$ cat src/rtl/core_package.sv
// rtl/core_package.sv - shared CSR addresses, trap sequencer states and mstatus helpers
package core_package;

    typedef enum logic [11:0] {
        CSR_NONE    = 12'h000,
        CSR_MSTATUS = 12'h300,
        CSR_MTVEC   = 12'h305,
        CSR_MEPC    = 12'h341,
        CSR_MCAUSE  = 12'h342,
        CSR_MTVAL   = 12'h343
    } csr_e;

    typedef enum logic [2:0] {
        IDLE,
        T_MEPC,
        T_MCAUSE,
        T_MTVAL,
        T_MSTATUS,
        T_JUMP,
        M_MSTATUS,
        M_JUMP
    } trap_seq_state_e;

    localparam int MSTATUS_MIE    = 3;
    localparam int MSTATUS_MPIE   = 7;
    localparam int MSTATUS_MPP_HI = 12;
    localparam int MSTATUS_MPP_LO = 11;

    // Trap entry: stash MIE into MPIE, disable interrupts, previous privilege = M.
    function automatic logic [31:0] mstatus_on_trap(input logic [31:0] ms);
        logic [31:0] r;
        r = ms;
        r[MSTATUS_MPIE] = ms[MSTATUS_MIE];
        r[MSTATUS_MIE]  = 1'b0;
        r[MSTATUS_MPP_HI:MSTATUS_MPP_LO] = 2'b11;
        return r;
    endfunction

    // Trap return: restore MIE from MPIE, re-arm MPIE, previous privilege stays M.
    function automatic logic [31:0] mstatus_on_mret(input logic [31:0] ms);
        logic [31:0] r;
        r = ms;
        r[MSTATUS_MIE]  = ms[MSTATUS_MPIE];
        r[MSTATUS_MPIE] = 1'b1;
        r[MSTATUS_MPP_HI:MSTATUS_MPP_LO] = 2'b11;
        return r;
    endfunction

endpackage

$ cat src/rtl/csr_trap_vec.sv
// rtl/csr_trap_vec.sv - trap vector target from mtvec and the captured cause
module csr_trap_vec (
    input  logic [31:0] mtvec_i,
    input  logic        interrupt_i,
    input  logic [29:0] code_i,
    output logic [31:0] vec_pc_o
);

    logic [31:0] w_base;
    logic        w_vectored;

    assign w_base     = {mtvec_i[31:2], 2'b00};
    assign w_vectored = (mtvec_i[1:0] == 2'b01) && interrupt_i;

    // Vectored mode offsets interrupts by 4*code; code bit 30 shifts out of the 32-bit result.
    always_comb begin
        vec_pc_o = w_base;
        if (w_vectored) begin
            vec_pc_o = w_base + {code_i, 2'b00};
        end
    end

endmodule

$ cat src/rtl/csr_trap_seq.sv
// rtl/csr_trap_seq.sv - sequences trap entry / mret CSR updates over the single CSR write port
module csr_trap_seq
    import core_package::*;
(
    input  logic        clk,
    input  logic        reset,
    input  logic        instr_req_i,
    input  csr_e        instr_addr_i,
    input  logic [31:0] instr_data_i,
    output logic        instr_gnt_o,
    input  logic        trap_req_i,
    input  logic [31:0] trap_cause_i,
    input  logic [31:0] trap_pc_i,
    input  logic [31:0] trap_tval_i,
    input  logic        mret_req_i,
    output logic        trap_gnt_o,
    output logic        mret_gnt_o,
    input  logic [31:0] mstatus_i,
    input  logic [31:0] mtvec_i,
    input  logic [31:0] mepc_i,
    output logic        csr_we_o,
    output csr_e        csr_waddr_o,
    output logic [31:0] csr_wdata_o,
    output logic        redirect_o,
    output logic [31:0] redirect_pc_o,
    output logic        busy_o
);

    trap_seq_state_e r_state;
    trap_seq_state_e w_next;
    logic [31:0]     r_cause;
    logic [31:0]     r_pc;
    logic [31:0]     r_tval;
    logic            w_take_trap;
    logic [31:0]     w_vec_pc;
    logic            w_unused_ok;

    // The low pc bits are dropped when mepc is written (aligned), so they are never read.
    assign w_unused_ok = ^r_pc[1:0] ^ r_cause[30];

    csr_trap_vec u_vec (
        .mtvec_i     (mtvec_i),
        .interrupt_i (r_cause[31]),
        .code_i      (r_cause[29:0]),
        .vec_pc_o    (w_vec_pc)
    );

    // State register; reset abandons any sequence in flight.
    always_ff @(posedge clk or negedge reset) begin
        if (!reset) begin
            r_state <= IDLE;
        end else begin
            r_state <= w_next;
        end
    end

    // Capture trap info at acceptance so later requester changes cannot leak in.
    always_ff @(posedge clk or negedge reset) begin
        if (!reset) begin
            r_cause <= 32'h0;
            r_pc    <= 32'h0;
            r_tval  <= 32'h0;
        end else if (w_take_trap) begin
            r_cause <= trap_cause_i;
            r_pc    <= trap_pc_i;
            r_tval  <= trap_tval_i;
        end
    end

    // Arbitration, next state and the write/redirect outputs; everything forced low in reset.
    always_comb begin
        w_next        = r_state;
        w_take_trap   = 1'b0;
        instr_gnt_o   = 1'b0;
        trap_gnt_o    = 1'b0;
        mret_gnt_o    = 1'b0;
        csr_we_o      = 1'b0;
        csr_waddr_o   = CSR_NONE;
        csr_wdata_o   = 32'h0;
        redirect_o    = 1'b0;
        redirect_pc_o = 32'h0;
        busy_o        = (r_state != IDLE);
        case (r_state)
            IDLE: begin
                if (trap_req_i) begin
                    trap_gnt_o  = 1'b1;
                    w_take_trap = 1'b1;
                    w_next      = T_MEPC;
                end else if (mret_req_i) begin
                    mret_gnt_o = 1'b1;
                    w_next     = M_MSTATUS;
                end else if (instr_req_i) begin
                    instr_gnt_o = 1'b1;
                    csr_we_o    = 1'b1;
                    csr_waddr_o = instr_addr_i;
                    csr_wdata_o = instr_data_i;
                end
            end
            T_MEPC: begin
                csr_we_o    = 1'b1;
                csr_waddr_o = CSR_MEPC;
                csr_wdata_o = {r_pc[31:2], 2'b00};
                w_next      = T_MCAUSE;
            end
            T_MCAUSE: begin
                csr_we_o    = 1'b1;
                csr_waddr_o = CSR_MCAUSE;
                csr_wdata_o = r_cause;
                w_next      = T_MTVAL;
            end
            T_MTVAL: begin
                csr_we_o    = 1'b1;
                csr_waddr_o = CSR_MTVAL;
                csr_wdata_o = r_tval;
                w_next      = T_MSTATUS;
            end
            T_MSTATUS: begin
                csr_we_o    = 1'b1;
                csr_waddr_o = CSR_MSTATUS;
                csr_wdata_o = mstatus_on_trap(mstatus_i);
                w_next      = T_JUMP;
            end
            T_JUMP: begin
                redirect_o    = 1'b1;
                redirect_pc_o = w_vec_pc;
                w_next        = IDLE;
            end
            M_MSTATUS: begin
                csr_we_o    = 1'b1;
                csr_waddr_o = CSR_MSTATUS;
                csr_wdata_o = mstatus_on_mret(mstatus_i);
                w_next      = M_JUMP;
            end
            M_JUMP: begin
                redirect_o    = 1'b1;
                redirect_pc_o = mepc_i;
                w_next        = IDLE;
            end
            default: begin
                w_next = IDLE;
            end
        endcase
        if (!reset) begin
            w_next        = IDLE;
            w_take_trap   = 1'b0;
            instr_gnt_o   = 1'b0;
            trap_gnt_o    = 1'b0;
            mret_gnt_o    = 1'b0;
            csr_we_o      = 1'b0;
            csr_waddr_o   = CSR_NONE;
            csr_wdata_o   = 32'h0;
            redirect_o    = 1'b0;
            redirect_pc_o = 32'h0;
            busy_o        = 1'b0;
        end
    end

endmodule

$ cat config.mk
export PLATFORM = asap7
export DESIGN_NAME = csr_trap_seq
export DESIGN_NICKNAME = d
export VERILOG_FILES = /design/src/rtl/core_package.sv /design/src/rtl/csr_trap_vec.sv /design/src/rtl/csr_trap_seq.sv
export SDC_FILE = /design/constraint.sdc
export NUM_CORES = 1
export LEC_CHECK = 0
export ABC_AREA = 1
export BUFFER_PORTS_ARGS = -buffer_cell BUFx2_ASAP7_75t_R
export CELL_PAD_IN_SITES_DETAIL_PLACEMENT = 0
export CELL_PAD_IN_SITES_GLOBAL_PLACEMENT = 1
export CORE_ASPECT_RATIO = 2
export CORE_MARGIN = 1
export CORE_UTILIZATION = 41
export CORNER = TC
export DETAILED_ROUTE_END_ITERATION = 6
export PLACE_DENSITY = 0.81
export SLEW_MARGIN = 10
export SYNTH_ARGS = -nofsm -noshare
export SYNTH_HDL_FRONTEND = slang
export SYNTH_SLANG_ARGS = --single-unit
$ cat constraint.sdc
# times in ps, capacitances in fF
create_clock -name clk -period 420 [get_ports clk]
set_input_delay 84 -clock clk [delete_from_list [all_inputs] [get_ports clk]]
set_output_delay 84 -clock clk [all_outputs]
set_load 5 [all_outputs]
==> results.sh <==
export IMPL_area_growth_pct=42.7
export IMPL_cts_sinks=97
export IMPL_crit_path_end_kind="primary output"
export IMPL_slew_violations=0
export IMPL_hpwl_um=3620
export IMPL_synth_compound_area_share=0.343
export IMPL_grt_max_degree=59
export IMPL_clockPowerShare=0.091
export IMPL_initial_core_util=0.415
export IMPL_critPathMaxFanout=3
export IMPL_rows=95
export IMPL_synthSimpleGateAreaFrac=0.238
export IMPL_drc=0
export IMPL_crit_type="flip-flop to primary output"
export IMPL_r2r_end="r_pc[18]$_DFFE_PN0P_"
export IMPL_r2r_start="r_state[0]$_DFFE_PN0P_"
export IMPL_avgSynthCellArea_sq_um=0.120
export IMPL_reg2reg_setup_slack_ps=92
export IMPL_p_int_mw=1.21
export IMPL_gp_routability_congestion=0.576
export IMPL_cts_root_buffer="BUFx8"
export IMPL_p_total_mw=2.21
export IMPL_layout_nets=1980
export IMPL_violations="setup timing"
export IMPL_ys_ff_latch=97
export IMPL_numPortBuffers=318
export IMPL_viasPerCell=6.53
export IMPL_grt_pass1_vias=11900
export IMPL_yosysWarnings=1
export IMPL_grt_overflow=0
export IMPL_synthAdderAreaFrac=0.00149
export IMPL_min_to="r_tval[19]$_DFFE_PN0P_"
export IMPL_period_minus_slack_ps=484
export IMPL_tightest_slew_ps=110
export IMPL_syn_area_sq_um=137
export IMPL_yosys_area_share_xor_xnor=0.0504
export IMPL_ir_worst_vdd_uv=2790
export IMPL_slowest_stage="DFFASRHQNx1"
export IMPL_first_pass_iters=4
export IMPL_fin_crit_sh=1.15
export IMPL_grt_use_total=0.130
export IMPL_path_clk_slew_ps=22
export IMPL_diodes=0
export IMPL_die_area_sq_um=415
export IMPL_clock_tree_htree_level_count=3
export IMPL_place_area_sq_um=179
export IMPL_stdcell_area_sq_um=195
export IMPL_drt_total_wl_um=4560
export IMPL_synth_seq_area_share=0.269
export IMPL_wire_per_inst_um=2.36
export IMPL_crit_required_ps=336
export IMPL_clock_latency_ps=58
export IMPL_pwr_density_cell_nw_per_um2=11300
export IMPL_synth_cell_types=38
export IMPL_drt_initial_drc_count=207
export IMPL_max_freq_mhz=2070
export IMPL_finalSetupViolCount=56
export IMPL_hold_path_class="input pin to flip-flop"
export IMPL_cap_violations=0
export IMPL_hold_viol_final=0
export IMPL_max_stage_delay_ps=61
export IMPL_maxSlewHeadroom=0.656
export IMPL_vias=12600
export IMPL_worst_slack_ps=-63.8
export IMPL_core_sq_um=330
export IMPL_fin_skew_ps=4.04
export IMPL_dieWidth_um=14.9
export IMPL_cts_buffers=9
export IMPL_cts_tree="done"
export IMPL_clock_path_buffers=2
export IMPL_outcome="complete, but fails checks"
export IMPL_drive_above_1_share=0.431
export IMPL_rsz0062_at_grt="yes"
export IMPL_rr_worst_depth=8
export IMPL_comb_power_share=0.676
export IMPL_whs_path_depth=2
export IMPL_worstPathCellList="INVx1 -> NAND2x1 -> INVx2 -> FAx1 -> BUFx3 -> AOI21x1 -> OAI21x1 -> NOR2x1 -> OAI21x1 -> AOI21x1 -> OAI21x1 -> AOI21x1 -> OAI21x1 -> BUFx3"
export IMPL_cp_start_kind="flip-flop"
export IMPL_swShare=0.453
export IMPL_crit_path_frequent_cell="OAI21x1"
export IMPL_p_switching_uw=998
export IMPL_synth_cells=1137
export IMPL_die_y_um=27.8
export IMPL_p_leak_nw=169
export IMPL_io_pins=323
export IMPL_worstHoldStart="trap_tval_i[19]"
export IMPL_arrival_ps=400
export IMPL_synth_comb_area_leader="compound AO/OA/AOI/OAI gates"
export IMPL_seq_power_share=0.233
export IMPL_final_antenna_net_count=0
export IMPL_grt_first_pass_wirelength_um=6650
## worst max-delay path, delay by kind of cell (launching register included)
family	cells	cell delay, ps
compound gates	7	122
fa+ha+maj	1	28
buf+inv	4	82
flops	1	61
simple gates	2	43
## Yosys cell counts (all sizes together)
library cell  count  area (sq um)
INV             176          7.93
NOR2            166          15.4
AO21            124          10.8
NAND2           109          10.1
OAI21           103          12.0
DFFASRHQN        97          36.8
AOI21            75          8.75
BUF              60          5.47
AO22             42          5.66
XOR2             30          4.81
AO221            22          3.21
AND2             21          1.95
AND3             19          1.66
AO32             17          1.98
OA21             16          1.63
NAND3            15          2.41
OAI22            13          1.90
XNOR2            13          2.08
OR3               5         0.437
AOI22             4         0.583
NOR3              2         0.321
OA211             2         0.233
OR4               2         0.204
FA                1         0.204
OA221             1         0.233
OR2               1        0.0875
TIEHI             1        0.0437
## flip-flops by register name (all words and copies together), names as in the netlist
signal,cells
r_tval,32
r_state,3
r_cause,32
r_pc,30
## placed cells by master (no fill, tap or decap), types with 13 or more instances in the layout
| cell | synthesis | final |
|---|---|---|
| AND2x2 | 19 | 19 |
| AND3x1 | 19 | 14 |
| AO21x1 | 124 | 124 |
| AO221x1 | 22 | 22 |
| AO22x2 | 10 | 32 |
| AO32x1 | 17 | 17 |
| AOI21x1 | 75 | 75 |
| BUFx2 | 41 | 244 |
| BUFx3 | 8 | 249 |
| BUFx6f | 6 | 44 |
| DFFASRHQNx1 | 97 | 97 |
| INVx1 | 162 | 152 |
| INVx2 | 12 | 17 |
| NAND2x1 | 99 | 93 |
| NAND2x2 | 10 | 16 |
| NAND3x1 | 15 | 14 |
| NOR2x1 | 151 | 146 |
| NOR2x2 | 15 | 20 |
| OA21x2 | 16 | 16 |
| OAI21x1 | 103 | 103 |
| OAI22x1 | 13 | 13 |
| TIEHIx1 | 1 | 97 |
| XNOR2x2 | 13 | 13 |
| XOR2x2 | 30 | 30 |
## kinds of logic (layout without fill, tap and decap cells)
| family | count (synthesis) | count (layout) |
|---|---|---|
| XOR/XNOR | 43 | 43 |
| AND/OR/NAND/NOR | 340 | 343 |
| other | 1 | 97 |
| buffers and inverters | 236 | 743 |
| AO/OA/AOI/OAI | 419 | 419 |
| flip-flops | 97 | 97 |
| adder cells (fa/ha/maj) | 1 | 1 |
## worst max path at each step
stage / start / end / cells past startpoint
3_3_place_gp: mtvec_i[2] / redirect_pc_o[26] / 13
6_report: r_cause[0]$_DFFE_PN0P_ / redirect_pc_o[20] / 14
4_1_cts: r_cause[0]$_DFFE_PN0P_ / redirect_pc_o[26] / 13
2_1_floorplan: r_cause[0]$_DFFE_PN0P_ / redirect_pc_o[22] / 13
3_5_place_dp: mtvec_i[2] / redirect_pc_o[26] / 13
5_1_grt: r_cause[0]$_DFFE_PN0P_ / redirect_pc_o[26] / 13
## routing by layer
metal,track usage,up-vias,wire (um)
M4,0.0381,181,431
M6,0,0,1
M5,0.0512,2,267
M3,0.294,777,2450
M1,-,4887,-
M7,0,-,0
M2,0.247,6778,1420
## final cells by class
cell class                 instances  area [sq um]
fill                            1882           134
multi-input combinational        806          88.9
timing repair buffer             551          49.0
sequential                        97          36.8
inverter                         176          8.30
tap                              190          5.54
tie                               97          4.24
clock buffer                      10          1.75
clock inverter                     6         0.816
## timing repair
item                                    in CTS  in global routing
gates resized for setup                    164                 67
hold buffers                                 0                  0
gates cloned                                 7                  5
pin swaps                                   55                 87
endpoints found under the setup margin      71                 74
hold endpoints to repair                     0                  0
setup buffers                               40                 29
## metrics by stage
stage / worst slack (ps) / instances / TNS (ps) / utilization / hold slack, ps
6_report: -63.8 / 1933 / -1393 / 0.593 / 41.1
5_1_grt: -82.8 / 1933 / -2086 / 0.593 / 38.6
4_1_cts: -71.3 / 1901 / -1439 / 0.578 / 41.2
3_5_place_dp: -35.7 / 1840 / -459 / 0.543 / 76.8
3_3_place_gp: -31.7 / 1840 / -387 / 0.543 / 76.5
2_1_floorplan: 3.15 / 1233 / 0 / - / 62.8
## power by group through the flow
| stage | Combinational, mW | Clock, mW | Sequential, mW |
|---|---|---|---|
| detailed placement | 1.32 | 0 | 0.528 |
| finish | 1.49 | 0.200 | 0.514 |
| CTS | 1.42 | 0.202 | 0.516 |
| floorplan | 0.995 | 0 | 0.514 |
| global route | 1.55 | 0.210 | 0.521 |
| global placement | 1.31 | 0 | 0.525 |
No activity file was read; power rests on OpenSTA's default activity.
